===== config.mk =====
export PLATFORM = asap7
export DESIGN_NAME = maquina_primaria_flat
export DESIGN_NICKNAME = d
export VERILOG_FILES = /design/src/rtl/maquina_primaria_if.sv /design/src/rtl/maquina_primaria.sv /design/src/flat_wrapper.sv
export SDC_FILE = /design/constraint.sdc
export NUM_CORES = 1
export LEC_CHECK = 0
export ABC_CLOCK_PERIOD_IN_PS = 260
export BUFFER_PORTS_ARGS = -buffer_cell BUFx4_ASAP7_75t_R
export CAP_MARGIN = 20
export CORE_MARGIN = 1
export CORE_UTILIZATION = 35
export CORNER = TC
export CTS_BUF_LIST = BUFx4_ASAP7_75t_R BUFx8_ASAP7_75t_R
export DETAILED_ROUTE_END_ITERATION = 6
export PLACE_DENSITY = 0.66
export SLEW_MARGIN = 20
export SYNTH_ARGS = -nofsm -noshare
export SYNTH_HDL_FRONTEND = slang
export SYNTH_SLANG_ARGS = --single-unit
export TNS_END_PERCENT = 30

===== constraint.sdc =====
# times in ps, capacitances in fF
create_clock -name Clock -period 260 [get_ports Clock]
set_input_delay 26 -clock Clock [delete_from_list [all_inputs] [get_ports Clock]]
set_output_delay 26 -clock Clock [all_outputs]
set_load 0.5 [all_outputs]

===== src/rtl/maquina_primaria_if.sv =====
// Processor/bus/memory signal bundle for the MESI cache controller.
// The slave view belongs to the controller, the master view to its environment.
interface maquina_primaria_if;
    logic       CpuRead;
    logic       CpuWrite;
    logic       Hit;
    logic [1:0] LineState;
    logic       SharedIn;
    logic       BusGrant;
    logic       MemReady;
    logic       BusReq;
    logic       BusReadMiss;
    logic       BusWriteMiss;
    logic       BusInvalid;
    logic       WriteBack;
    logic       MemoryAccess;
    logic [1:0] NewState;
    logic       Done;
    logic       CpuStall;

    modport slave (
        input  CpuRead, CpuWrite, Hit, LineState,
        input  SharedIn, BusGrant, MemReady,
        output BusReq, BusReadMiss, BusWriteMiss,
        output BusInvalid, WriteBack, MemoryAccess,
        output NewState, Done, CpuStall
    );

    modport master (
        output CpuRead, CpuWrite, Hit, LineState,
        output SharedIn, BusGrant, MemReady,
        input  BusReq, BusReadMiss, BusWriteMiss,
        input  BusInvalid, WriteBack, MemoryAccess,
        input  NewState, Done, CpuStall
    );
endinterface


===== src/rtl/maquina_primaria.sv =====
// MESI cache line controller: hits, S->M upgrades, misses with victim
// write-back and line fetch. All outputs are registered with the state.
module maquina_primaria (
    input logic                Clock,
    input logic                ResetN,
    maquina_primaria_if.slave  bus
);
    localparam logic [1:0] ST_E = 2'b00;
    localparam logic [1:0] ST_I = 2'b01;
    localparam logic [1:0] ST_S = 2'b10;
    localparam logic [1:0] ST_M = 2'b11;

    typedef enum logic [2:0] {
        IDLE, ARB, WB, FETCH, INV, DONE
    } state_t;

    state_t     state;
    logic       opWrite;
    logic       opHit;
    logic [1:0] opState;
    logic       reqHit;
    logic       reqFast;

    // A tag match on an Invalid line is still a miss.
    assign reqHit  = bus.Hit && (bus.LineState != ST_I);
    // Every hit completes locally except a write to a Shared line.
    assign reqFast = reqHit &&
                     (!bus.CpuWrite || bus.LineState != ST_S);

    always_ff @(posedge Clock or negedge ResetN) begin
        if (!ResetN) begin
            state            <= IDLE;
            opWrite          <= 1'b0;
            opHit            <= 1'b0;
            opState          <= ST_I;
            bus.BusReq       <= 1'b0;
            bus.BusReadMiss  <= 1'b0;
            bus.BusWriteMiss <= 1'b0;
            bus.BusInvalid   <= 1'b0;
            bus.WriteBack    <= 1'b0;
            bus.MemoryAccess <= 1'b0;
            bus.NewState     <= ST_I;
            bus.Done         <= 1'b0;
            bus.CpuStall     <= 1'b0;
        end else begin
            unique case (state)
                IDLE: begin
                    if (bus.CpuRead || bus.CpuWrite) begin
                        opWrite      <= bus.CpuWrite;
                        opHit        <= reqHit;
                        opState      <= bus.LineState;
                        bus.CpuStall <= 1'b1;
                        if (reqFast) begin
                            state        <= DONE;
                            bus.Done     <= 1'b1;
                            bus.NewState <= bus.CpuWrite ?
                                            ST_M : bus.LineState;
                        end else begin
                            state      <= ARB;
                            bus.BusReq <= 1'b1;
                        end
                    end
                end
                ARB: begin
                    if (bus.BusGrant) begin
                        // Only S-upgrades reach ARB with a hit.
                        if (opHit) begin
                            state          <= INV;
                            bus.BusInvalid <= 1'b1;
                        end else if (opState == ST_M) begin
                            state            <= WB;
                            bus.WriteBack    <= 1'b1;
                            bus.MemoryAccess <= 1'b1;
                        end else begin
                            state            <= FETCH;
                            bus.MemoryAccess <= 1'b1;
                            bus.BusReadMiss  <= !opWrite;
                            bus.BusWriteMiss <= opWrite;
                        end
                    end
                end
                WB: begin
                    if (bus.MemReady) begin
                        state            <= FETCH;
                        bus.WriteBack    <= 1'b0;
                        bus.BusReadMiss  <= !opWrite;
                        bus.BusWriteMiss <= opWrite;
                    end
                end
                FETCH: begin
                    if (bus.MemReady) begin
                        state            <= DONE;
                        bus.MemoryAccess <= 1'b0;
                        bus.BusReadMiss  <= 1'b0;
                        bus.BusWriteMiss <= 1'b0;
                        bus.BusReq       <= 1'b0;
                        bus.Done         <= 1'b1;
                        if (opWrite)
                            bus.NewState <= ST_M;
                        else
                            bus.NewState <= bus.SharedIn ?
                                            ST_S : ST_E;
                    end
                end
                INV: begin
                    state          <= DONE;
                    bus.BusInvalid <= 1'b0;
                    bus.BusReq     <= 1'b0;
                    bus.Done       <= 1'b1;
                    bus.NewState   <= ST_M;
                end
                DONE: begin
                    state        <= IDLE;
                    bus.Done     <= 1'b0;
                    bus.CpuStall <= 1'b0;
                end
                default: state <= IDLE;
            endcase
        end
    end
endmodule


===== src/flat_wrapper.sv =====
// flat-port wrapper written by rule: the top's interface ports become plain ports
module maquina_primaria_flat 
  (Clock, ResetN, bus_CpuRead, bus_CpuWrite, bus_Hit, bus_LineState, bus_SharedIn, bus_BusGrant, bus_MemReady, bus_BusReq, bus_BusReadMiss, bus_BusWriteMiss, bus_BusInvalid, bus_WriteBack, bus_MemoryAccess, bus_NewState, bus_Done, bus_CpuStall);
  maquina_primaria_if bus_i ();
  input logic Clock;
  input logic ResetN;
  input wire logic [$bits(bus_i.CpuRead)-1:0] bus_CpuRead;
  input wire logic [$bits(bus_i.CpuWrite)-1:0] bus_CpuWrite;
  input wire logic [$bits(bus_i.Hit)-1:0] bus_Hit;
  input wire logic [$bits(bus_i.LineState)-1:0] bus_LineState;
  input wire logic [$bits(bus_i.SharedIn)-1:0] bus_SharedIn;
  input wire logic [$bits(bus_i.BusGrant)-1:0] bus_BusGrant;
  input wire logic [$bits(bus_i.MemReady)-1:0] bus_MemReady;
  output wire logic [$bits(bus_i.BusReq)-1:0] bus_BusReq;
  output wire logic [$bits(bus_i.BusReadMiss)-1:0] bus_BusReadMiss;
  output wire logic [$bits(bus_i.BusWriteMiss)-1:0] bus_BusWriteMiss;
  output wire logic [$bits(bus_i.BusInvalid)-1:0] bus_BusInvalid;
  output wire logic [$bits(bus_i.WriteBack)-1:0] bus_WriteBack;
  output wire logic [$bits(bus_i.MemoryAccess)-1:0] bus_MemoryAccess;
  output wire logic [$bits(bus_i.NewState)-1:0] bus_NewState;
  output wire logic [$bits(bus_i.Done)-1:0] bus_Done;
  output wire logic [$bits(bus_i.CpuStall)-1:0] bus_CpuStall;
  assign bus_i.CpuRead = bus_CpuRead;
  assign bus_i.CpuWrite = bus_CpuWrite;
  assign bus_i.Hit = bus_Hit;
  assign bus_i.LineState = bus_LineState;
  assign bus_i.SharedIn = bus_SharedIn;
  assign bus_i.BusGrant = bus_BusGrant;
  assign bus_i.MemReady = bus_MemReady;
  assign bus_BusReq = bus_i.BusReq;
  assign bus_BusReadMiss = bus_i.BusReadMiss;
  assign bus_BusWriteMiss = bus_i.BusWriteMiss;
  assign bus_BusInvalid = bus_i.BusInvalid;
  assign bus_WriteBack = bus_i.WriteBack;
  assign bus_MemoryAccess = bus_i.MemoryAccess;
  assign bus_NewState = bus_i.NewState;
  assign bus_Done = bus_i.Done;
  assign bus_CpuStall = bus_i.CpuStall;
  maquina_primaria u_core (.Clock(Clock), .ResetN(ResetN), .bus(bus_i));
endmodule

==> results.txt, run 1 <==
The final route contains approximately 1100 vias. Detailed placement ended at an HPWL of 232.6 µm. The later pin in the worst-skew pair is clocked with a latency of approximately 51 ps. The global-route total usage across every layer is 0.05147. Traced cell by cell, the critical path runs through BUFx3 -> AND2x4 -> NAND2x1 -> OR3x1 -> NAND2x1 -> OA21x2. Counting I/O delays and the setup requirement, the final critical path takes between 200 and 250 ps. The final-layout worst hold slack is 5.963 ps.

The maximum number of pins on one net before global-route repair is 18. The peak supply drop is 3.254 mV. Once the clock tree was built, the setup fixing pass inserted 0 buffers.

Across the run, the number of max-cap violations was 0. The global routing M2 resource utilization came out at 0.1006. After clock tree synthesis, the clock-pin slew on the worst setup and hold paths is about 20 ps. The flow ran to the end, and the final reports show no timing, DRC or antenna violations. The path class of the lowest-slack min-delay path is in2reg. In this run the tool buffered the top-level ports with 19 buffer cells.

The distinct cell type count after synthesis is 30. The clock skew after layout came out at approximately 2.4 ps. For this run, the post-layout net count is 160.

Of the cells placed in the final design, the portion with a size suffix greater than 1 is 0.3557. The deepest clock path buffer count came out at 2. The die is 8.563 µm tall. The die covers roughly 73 µm². The number of filler cells placed in the layout is 233. The share of total power dissipated in the clock network is 0.112. For this run, the number of Yosys warnings is 1. The M3 demand-to-capacity share in global routing came out at 0.1084. The sequential-to-total area share from yosys stat came out at 0.4275. The instance area at placement is 19.09 µm². In this run the worst setup path begins at u_core.state[0].

The total routed wirelength is approximately 290 µm. The worst pin sits at a relative slew slack of 0.7594. The highest-utilization routing layer at the global route stage is M3.

In this run, CTS created clock tree buffers numbering 3. In this run the number of H-tree levels came out at 1. In this run the clock root is driven by a BUFx4_ASAP7_75t_R. The first-pass GRT wire length is 487 µm. The starting utilization of the core area is 0.3561. The largest driver fanout on the critical path is 10. The cell internal power dissipation is 291.1 µW.

The count of final hold-check violations was 0. The relative area change from synthesis to final layout came out at 30.75%. The synthesized area per cell came out at 0.1422 µm². The weighted congestion reported at the end of routability-driven placement came out at around 0.5. After detailed routing, the number of remaining DRC violations is 0.

The net switching share of the total power is 0.3700. The worst setup path is of the reg2reg kind. The part of the cycle the worst path needs is 0.9174. The final cell area excluding filler cells came out at just under 20 µm². In this run the static leakage power is 13.62 nW. The launch instance of the worst min-delay path is bus_LineState[0]. Once detail routing completed, the nets flagged for antenna violations numbered 0. The timing-limited maximum frequency came out at about 4200 MHz. The core utilization of the finished layout is 0.4656. The via count of the first global-routing pass came out at 1084. The total overflow left after global routing is 0. The post-synthesis sequential element count came out at 17. The combinational power share came out at 0.550. In the final timing run, aggregate negative setup slack is 0 ps. Of the total power, registers draw 0.339. STA classifies the critical path endpoint as a flop.

The largest individual stage delay along the critical path comes from the cell DFFASRHQNx1_ASAP7_75t_R. The cell area that synthesis handed to floorplanning was between 15 and 20 µm². The average wire per standard cell came out at between 1 and 1.5 µm. Setup repair after global routing left no endpoint under its margin.

The number of pins exceeding their max-slew limit in the final report came out at 0. The number of sinks driven by the clock tree came out at 17. The maximum cell stage delay along the critical path came out at between 60 and 70 ps. The die extent in x came out at between 8 and 9 µm. The total power of the final layout came out at 462.0 µW. The most common cell type on the critical path is NAND2x1_ASAP7_75t_R. For the worst setup path, the data arrival time is about 270 ps. TritonCTS built the clock tree.

For this design the total switching power over the nets is roughly 170 µW. In this run, the number of DRC markers left after iteration 0 of detailed routing was 42. The required time of the critical path came out at a little under 300 ps. The element type at the critical path start is a flop. The global-route track usage on M4 came out at 0.006583.

Before antenna repair, the detailed router went through 2 iterations. Using the TritonRoute via totals, the vias-per-cell ratio works out to between 5 and 6. In this run the power density over the cells is between 20000 and 25000 nW/µm². The worst register-to-register path begins at u_core.state[0]. Setup violations remaining at the end of the flow were counted as 0. The number of instances in the synthesized netlist came out at 106. The I/O pin count came out at 20. At the pin with the least slew margin, the transition time is slightly below 80 ps. The core area is between 40 and 50 µm². The number of placement rows is 24. The number of antenna diodes in the final layout is 0.
==> registers in the layout (all words and copies together), names as in the netlist <==
| name | count |
|---|---|
| u_core.bus.NewState | 2 |
| u_core.bus.BusWriteMiss | 1 |
| u_core.bus.BusReq | 1 |
| u_core.bus.CpuStall | 1 |
| u_core.bus.BusInvalid | 1 |
| u_core.bus.MemoryAccess | 1 |
| u_core.opWrite | 1 |
| u_core.state | 3 |
| u_core.opHit | 1 |
| u_core.bus.BusReadMiss | 1 |
| u_core.bus.Done | 1 |
| u_core.bus.WriteBack | 1 |
| u_core.opState | 2 |
==> cells in the mapped netlist <==
| cell type | n | area share |
|---|---|---|
| AO22x2_ASAP7_75t_R | 1 | 0.0097 |
| OA21x2_ASAP7_75t_R | 7 | 0.047 |
| AO221x1_ASAP7_75t_R | 1 | 0.0097 |
| AOI21x1_ASAP7_75t_R | 3 | 0.023 |
| AO32x1_ASAP7_75t_R | 1 | 0.0077 |
| AND2x4_ASAP7_75t_R | 2 | 0.019 |
| NOR3x2_ASAP7_75t_R | 1 | 0.019 |
| INVx1_ASAP7_75t_R | 13 | 0.038 |
| NOR3x1_ASAP7_75t_R | 2 | 0.021 |
| AO21x2_ASAP7_75t_R | 1 | 0.0068 |
| AND2x2_ASAP7_75t_R | 2 | 0.012 |
| AO21x1_ASAP7_75t_R | 10 | 0.058 |
| INVx3_ASAP7_75t_R | 2 | 0.0097 |
| TIEHIx1_ASAP7_75t_R | 1 | 0.0029 |
| AO22x1_ASAP7_75t_R | 1 | 0.0087 |
| INVx2_ASAP7_75t_R | 1 | 0.0039 |
| AND5x1_ASAP7_75t_R | 1 | 0.0077 |
| AND3x1_ASAP7_75t_R | 4 | 0.023 |
| BUFx6f_ASAP7_75t_R | 3 | 0.029 |
| OR2x2_ASAP7_75t_R | 5 | 0.029 |
| AOI22x1_ASAP7_75t_R | 2 | 0.019 |
| BUFx3_ASAP7_75t_R | 1 | 0.0058 |
| OR4x1_ASAP7_75t_R | 1 | 0.0068 |
| OAI21x1_ASAP7_75t_R | 6 | 0.046 |
| NOR2x1_ASAP7_75t_R | 2 | 0.012 |
| DFFASRHQNx1_ASAP7_75t_R | 17 | 0.43 |
| AOI221x1_ASAP7_75t_R | 1 | 0.014 |
| AND4x1_ASAP7_75t_R | 2 | 0.014 |
| OR3x1_ASAP7_75t_R | 5 | 0.029 |
| NAND2x1_ASAP7_75t_R | 7 | 0.041 |
==> power by group through the flow <==
stage | registers [mW] | clock network (mW) | logic, mW
after global routing | 0.159 | 0.0546 | 0.268
after CTS | 0.157 | 0.0529 | 0.255
after floorplan | 0.153 | 0 | 0.200
final | 0.156 | 0.0516 | 0.254
after global placement | 0.158 | 0 | 0.251
after detailed placement | 0.159 | 0 | 0.253
==> repair_timing <==
action                    CTS  global route
hold buffers                3             0
hold endpoints to repair   18             0
gates resized for setup     0             0
==> worst paths after layout <==
kind                                     endpoint  slack [ps]  depth (start not counted)
max                        u_core.bus.NewState[1]          21                          6
min                             u_core.opState[0]           6                          2
max reg2reg                u_core.bus.NewState[1]          21                          6
min reg2reg                 u_core.bus.BusInvalid          57                          1
max in group asynchronous       u_core.opState[0]         198                          3
min in group asynchronous  u_core.bus.NewState[1]          18                          3
==> routing by layer <==
metal  share of wire  wire (µm)
M2              0.36        104
M3              0.52        148
M4             0.032          9
M5             0.077         22
M6                 0          0
M7                 0          0
==> critical path, delay by kind of cell (launching register included) <==
kind	cells	cell delay, ps
AOI/OAI and AO/OA	1	27
and+or+nand+nor	4	92
DFF	1	68
buffers and inverters	1	34
==> metrics by stage <==
stage	setup WS (ps)	cells
floorplan	35.09	122
global placement	32.20	190
detailed placement	27.75	190
CTS	23.47	197
global route	15.41	197
finish	21.48	197
==> cells in the final DEF (no fill, tap or decap), types with 3 or more instances in the layout <==
| cell | instances |
|---|---|
| DFFASRHQNx1_ASAP7_75t_R | 17 |
| OR3x1_ASAP7_75t_R | 5 |
| AND3x1_ASAP7_75t_R | 4 |
| AO21x1_ASAP7_75t_R | 10 |
| OAI21x1_ASAP7_75t_R | 6 |
| OA21x2_ASAP7_75t_R | 7 |
| BUFx4_ASAP7_75t_R | 23 |
| BUFx3_ASAP7_75t_R | 4 |
| INVx1_ASAP7_75t_R | 13 |
| AOI21x1_ASAP7_75t_R | 3 |
| OR2x2_ASAP7_75t_R | 5 |
| NAND2x1_ASAP7_75t_R | 7 |
| TIEHIx1_ASAP7_75t_R | 17 |
| BUFx2_ASAP7_75t_R | 3 |
==> cell type report <==
cell class | count | area, µm² | area share
Inverter | 16 | 0.7727 | 0.03920
Tie cell | 17 | 0.7436 | 0.03772
Multi-Input combinational cell | 68 | 7.290 | 0.3698
Sequential cell | 17 | 6.444 | 0.3269
Clock buffer | 4 | 0.4082 | 0.02071
Timing Repair Buffer | 27 | 2.654 | 0.1346
Tap cell | 48 | 1.400 | 0.07101
==> logic make-up after synthesis <==
group / synth area share
other: 0.002901
AOI/OAI and AO/OA: 0.2505
buffers and inverters: 0.08607
and+or+nand+nor: 0.2331
DFF: 0.4275
(Power assumes the default switching activity.)
==> run 2, diff against run 1 <==
--- a/config.mk
+++ b/config.mk
@@ -7,3 +7,3 @@
 export LEC_CHECK = 0
-export ABC_CLOCK_PERIOD_IN_PS = 260
+export ABC_CLOCK_PERIOD_IN_PS = 265
 export BUFFER_PORTS_ARGS = -buffer_cell BUFx4_ASAP7_75t_R
==> constraint.sdc (replaced) <==
# times in ps, capacitances in fF
create_clock -name Clock -period 265 [get_ports Clock]
set_input_delay 26.5 -clock Clock [delete_from_list [all_inputs] [get_ports Clock]]
set_output_delay 26.5 -clock Clock [all_outputs]
set_load 2 [all_outputs]
==> results.txt, run 2 (synthesis results as in run 1) <==
The run finished with clean final reports. For this block, the initial DRC count from the detailed router was 36. The I/O pin count is 20.

The clock skew after layout is roughly 3.3 ps. The number of remaining DRC errors is 0. The setup path with the least slack is of type reg2reg. The total of max-cap violations is 0.

In this run the worst hold path is classified as in2reg. The floorplan step defined a die boundary enclosing ~73 µm². Grouping stages by cell kind, the critical path spends the most delay in simple AND/OR/NAND/NOR gates.

The worst register-to-register path begins at u_core.state[0]. Prior to clock tree synthesis, the placed netlist has a worst setup slack of between 20 and 30 ps. Port buffering added 19 buffers. For this run, the total global-route usage over all layers was measured as 0.05196. Following the worst setup path forward leads to its endpoint at u_core.bus.NewState[1]. The later-pin clock latency in the skew report is 52 ps. The number of sinks driven by the clock tree is 17.

TritonCTS built the clock tree. The total CTS buffers came out at 3. The routed layout has approximately 1100 vias. The die extent in x came out at around 8.6 µm. The count of buffering cells on the critical path with inverters included is 1. The master cell of the clock root buffer is BUFx4_ASAP7_75t_R.

The count of final hold-check violations came out at 0. The top cell types in the final layout, fill and taps aside, are 22 x BUFx4_ASAP7_75t_R, 17 x DFFASRHQNx1_ASAP7_75t_R, 17 x TIEHIx1_ASAP7_75t_R. The die height came out at about 8.6 µm. The required time of the critical path came out at between 300 and 400 ps.

The shortest clock period the worst path allows after layout is 239.7 ps. Summed over all failing endpoints, the final setup total negative slack is 0 ps. The number of levels the H-tree was split into is 1. The number of gates resized after CTS was 0. The minimum setup slack among reg-to-reg paths is between 20 and 30 ps. The weighted congestion reported at the end of routability-driven placement came out at a little under 0.5. The depth of the worst register-to-register path is 6. Counting buffers and inverters, the worst setup path is 6 cells deep.

The final-layout worst hold slack is between 3 and 4 ps. The arrival time of data at the critical path endpoint came out at between 200 and 300 ps. The deepest clock path buffer count came out at 2.

The total routed wirelength came out at about 290 µm. The initialized floorplan defines 24 standard-cell rows. The final count of negative-setup-slack endpoints is 0. Dividing the final minimum period by the clock period gives 0.9046.

STA classifies the critical path startpoint as a flop. For this configuration, the core starts out at a cell density of 0.3561. The HPWL after detailed placement is ~230 µm. In this run the critical register-to-register path is captured at u_core.bus.NewState[1]. The length of the first detailed-routing pass in iterations is 2. The endpoint class of the critical path is a flop. The maximum cell stage delay along the critical path came out at roughly 70 ps.

The via count of the first global-routing pass came out at ~1100. After detailed routing, the number of vias per cell comes to 5.653. The first-pass GRT wire length is 494 µm. The slowest stage of the critical path is the DFFASRHQNx1_ASAP7_75t_R cell.

The largest registers in the layout are u_core.state x3, u_core.bus.NewState x2, u_core.opState x2. The worst-case IR drop observed on VDD is 3.550 mV. The worst pin sits at a relative slew slack of 0.7535. The smallest setup slack after layout came out at roughly 25 ps. After clock tree synthesis, the setup repair step added 0 buffers. The core area is 42.34 µm². The library cell used most frequently in the layout, excluding fill and tap cells, is BUFx4_ASAP7_75t_R. By instance count, the cell type seen most on the critical path is NAND2x1_ASAP7_75t_R. For the pin with the worst max-slew slack, the measured transition is between 70 and 80 ps. The timing-limited maximum frequency came out at ~4200 MHz.

The clock input transition at the sequential cells of the worst setup and hold paths came out at 22 ps. The register with the most flip-flops in the layout has 3 of them. The count of inserted antenna diode cells came out at 0. For this design the static power due to leakage is ~13 nW. Entering global routing, the biggest net connects 18 pins. Tracing the worst setup path back leads to its startpoint at u_core.state[0]. The relative area change from synthesis to final layout is 29.49%. The largest driver fanout on the critical path came out at 10. The power density of the placed cells came out at between 20000 and 25000 nW/µm². The sum of overflow across all layers after global routing came out at 0.

The top register by number of flip-flops is u_core.state. The share of cells above drive strength 1 is 0.3514. The net total in the final layout came out at 159. After detailed routing, the average wire length per cell comes to around 1.5 µm. Setup repair after global routing left no endpoint under its margin. The signal on the critical path passes through BUFx3 -> AND2x4 -> NAND2x1 -> OR3x1 -> NAND2x1 -> OA21x2.

The number of pins exceeding their max-slew limit in the final report came out at 0. Once detail routing completed, the nets flagged for antenna violations numbered 0.
==> run 2: changes by cell type in the layout (fill, tap and decap cells not counted) <==
cell / before / now
INVx2_ASAP7_75t_R: 1 / 2
BUFx6f_ASAP7_75t_R: 1 / 0
BUFx4_ASAP7_75t_R: 23 / 22
==> run 2: cell type report <==
class                      count  area, µm²
sequential                    17      6.444
fill                         238      22.82
timing repair buffer          26      2.508
clock inverter                 1    0.05832
tie                           17     0.7436
multi-input combinational     68      7.290
clock buffer                   3     0.3062
inverter                      16     0.7727
tap                           48      1.400
==> run 2: metrics by stage <==
stage | total power, mW | cell area, µm² | util | instances
after floorplan | 0.3580 | 15.78 | - | 122
after global placement | 0.4087 | 18.94 | 0.4473 | 189
after global routing | 0.4748 | 19.52 | 0.4611 | 196
after detailed placement | 0.4127 | 18.94 | 0.4473 | 189
after CTS | 0.4599 | 19.52 | 0.4611 | 196
final | 0.4570 | 19.52 | 0.4611 | 196
==> run 2: worst min-delay path by stage <==
| stage | end | slack, ps | cells past startpoint | from |
|---|---|---|---|---|
| after floorplan | u_core.bus.NewState[0] | -0.2 | 0 | ResetN |
| after global placement | u_core.bus.Done | 36 | 1 | ResetN |
| after detailed placement | u_core.bus.NewState[1] | 36 | 1 | ResetN |
| after CTS | u_core.opState[0] | 4 | 2 | bus_LineState[0] |
| after global routing | u_core.opState[0] | 3 | 2 | bus_LineState[0] |
| final | u_core.opState[0] | 4 | 2 | bus_LineState[0] |
==> run 2: repair_timing <==
action / in CTS / in global routing
hold buffers: 3 / 0
hold endpoints to repair: 18 / 0
setup endpoints to repair: 0 / 0
==> run 2: power breakdown <==
part | switching [mW] | internal [mW] | leakage (nW)
Combinational | 0.128 | 0.129 | 9.79
Clock | 0.0256 | 0.0215 | 0.409
Sequential | 0.0269 | 0.126 | 3.08
Total | 0.180 | 0.277 | 13.3
==> run 2: routing by layer <==
metal	GRT usage	part of all wire	up-vias	routed length, µm
M1	-	-	427	-
M2	0.09865	0.35	613	101
M3	0.1114	0.53	48	155
M4	0.009874	0.045	20	13
M5	0.03218	0.066	0	19
M6	0	0	0	0
M7	0	0	-	0
==> run 3, diff against run 2 <==
Settings changed: CORE_UTILIZATION 35 to 58, PLACE_DENSITY 0.66 to 0.93.
==> results.txt, run 3 (synthesis results as in run 1) <==
The final HPWL from detailed placement came out at roughly 220 µm. The count of buffering cells on the critical path with inverters included is 1. The count of final hold-check violations was 0. The average wire per standard cell came out at roughly 1.5 µm. The net total in the final layout is between 150 and 200. The power density of the placed cells is between 20000 and 25000 nW/µm². In this run the critical register-to-register path is launched from u_core.state[0]. The worst setup path is launched from a flop. The total number of vias is 1122. Setup repair after global routing left no endpoint under its margin. The minimum setup slack among reg-to-reg paths came out at approximately 9.7 ps.

At the worst endpoint, the required time is 299 ps. The top cell types in the final layout, fill and taps aside, are 23 x BUFx4_ASAP7_75t_R, 17 x DFFASRHQNx1_ASAP7_75t_R, 17 x TIEHIx1_ASAP7_75t_R. The I/O pin count is 20.

After detailed routing, the number of vias per cell comes to 5.968. The first detailed-routing pass took 4 iterations. On the critical path, the stage with the largest delay is an instance of DFFASRHQNx1_ASAP7_75t_R.

The launching element of the worst setup path is u_core.state[0]. The type of the setup path with the least slack is reg2reg. Traced cell by cell, the critical path runs through INVx3 -> AND3x1 -> AOI22x1 -> NAND2x1 -> OA21x2.

The worst setup path is captured at a flop. The count of nets left with antenna violations once routing finished came out at 0. The total negative setup slack is 0 ps. Setup slack on the critical path of the routed design comes to roughly 9.7 ps. The worst relative slew slack is 0.7642. The maximum number of pins on one net before global-route repair came out at 17. The total of max-cap violations came out at 0. The setup fix buffers added after clock tree synthesis is 0. The pre-CTS setup slack is 15.52 ps.

TritonCTS built the clock tree. The worst register-to-register path ends at u_core.bus.NewState[1]. The number of antenna diodes in the final layout is 0.

Once layout is complete, the utilization of the core stands at 0.8005. Along the worst path, the maximum fanout reaches 8. The final count of negative-setup-slack endpoints is 0. The core area came out at ~24 µm². The total routed wirelength came out at around 270 µm. The number of gates given a new drive strength after cts is 0. Leaving out fill and tap cells, the most frequent cell in the layout is BUFx4_ASAP7_75t_R. The deepest clock path buffer count is 2. The die area is roughly 50 µm². The sum of overflow across all layers after global routing is 0.

The depth of the worst register-to-register path came out at 5. The count of cell instances traversed by the critical path is 5. Summed over all nets, wire length on M4 after detailed routing comes to about 32 µm. The timing-limited maximum frequency is slightly below 4000 MHz.

The via count of the first global-routing pass is roughly 1100. The tightest hold path in the finished design has a slack of ~5 ps. The most critical setup path has its endpoint at u_core.bus.NewState[1]. After the first detailed-routing iteration, the DRC count stood at 23. Broken down by cell family, the worst path's largest delay share belongs to flip-flops. The floorplan step set the die width to ~7.1 µm. The total CTS buffers came out at 3. For the pin with the worst max-slew slack, the measured transition is 75.46 ps. In this run the number of H-tree levels came out at 1. The clock skew after layout is 3.036 ps.

The number of placement rows came out at 18. Relative to the synthesized area, the layout overhead comes to 29.59%. The number of remaining DRC errors is 0. The number of pins exceeding their max-slew limit in the final report is 0. The largest registers in the layout are u_core.state x3, u_core.bus.NewState x2, u_core.opState x2. The peak supply drop came out at between 10 and 15 mV. The first-pass GRT wire length came out at around 460 µm.

The weighted congestion reported at the end of routability-driven placement is around 0.52. The maximum cell stage delay along the critical path is a little under 90 ps. The die height came out at 7.098 µm. The total leakage power is ~14 nW. The count of input and output buffers is 19. Counting I/O delays and the setup requirement, the final critical path takes roughly 260 ps. The register with the most flip-flops in the final layout is u_core.state. The routed design uses around 140 µm of M3 wire. The global-route total usage across every layer is 0.07233.

The detailed-routing wirelength on M2 came out at 91 µm. The clock input transition at the sequential cells of the worst setup and hold paths came out at a little over 20 ps. The tree is rooted in a BUFx4_ASAP7_75t_R. The share of cells above drive strength 1 is 0.3684.

The starting utilization of the core area is 0.6177. In the finished design, the share of the clock period the worst path needs comes to 0.9635. The number of sinks driven by the clock tree came out at 17.

In this run the worst hold path is classified as in2reg. The arrival time of data at the critical path endpoint came out at roughly 290 ps. The later-pin clock latency in the skew report is about 51 ps.

The flip-flop count of the largest register after layout is 3. The flow ran to the end, and the final reports show no timing, DRC or antenna violations.
[run 3: layout make-up]
class / instances / area [µm²]
Tie cell: 17 / 0.7436
Tap cell: 36 / 1.050
Timing Repair Buffer: 30 / 2.829
Sequential cell: 17 / 6.444
Multi-Input combinational cell: 68 / 7.290
Fill cell: 112 / 4.870
Inverter: 16 / 0.7727
Clock buffer: 4 / 0.4082
[run 3: what timing repair did]
| item | in CTS | in global routing |
|---|---|---|
| setup endpoints to repair | 0 | 0 |
| hold buffers | 5 | 0 |
| hold endpoints to repair | 18 | 0 |
[run 3: stage by stage]
stage               power (mW)  cell area [µm²]  cells
global placement        0.4114            18.76    179
global route            0.4825            19.54    188
finish                  0.4661            19.54    188
detailed placement      0.4155            18.76    179
CTS                     0.4672            19.54    188
floorplan               0.3580            15.78    122
[run 3: worst min-delay path by stage]
stage                      from                     end  slack (ps)  depth (start not counted)
4_1_cts        bus_LineState[0]       u_core.opState[0]           5                          2
6_report       bus_LineState[0]       u_core.opState[0]           5                          2
2_1_floorplan            ResetN  u_core.bus.NewState[0]        -0.2                          0
5_1_grt        bus_LineState[0]       u_core.opState[0]           4                          2
3_3_place_gp             ResetN   u_core.bus.BusInvalid          35                          1
3_5_place_dp             ResetN   u_core.bus.BusInvalid          35                          1
[run 3: power breakdown]
group	leakage [nW]	internal, mW	switching [mW]
clock	0.477	0.0271	0.0233
combinational	10.2	0.133	0.124
sequential	3.08	0.126	0.0327
[run 3: per-layer routing]
layer  up-vias  GRT usage  part of all wire
M2         588     0.1501              0.33
M6           0          0                 0
M4          16    0.02838              0.12
M7           -          0                 0
M1         435          -                 -
M5           0    0.01792             0.026
M3          83     0.1552              0.52
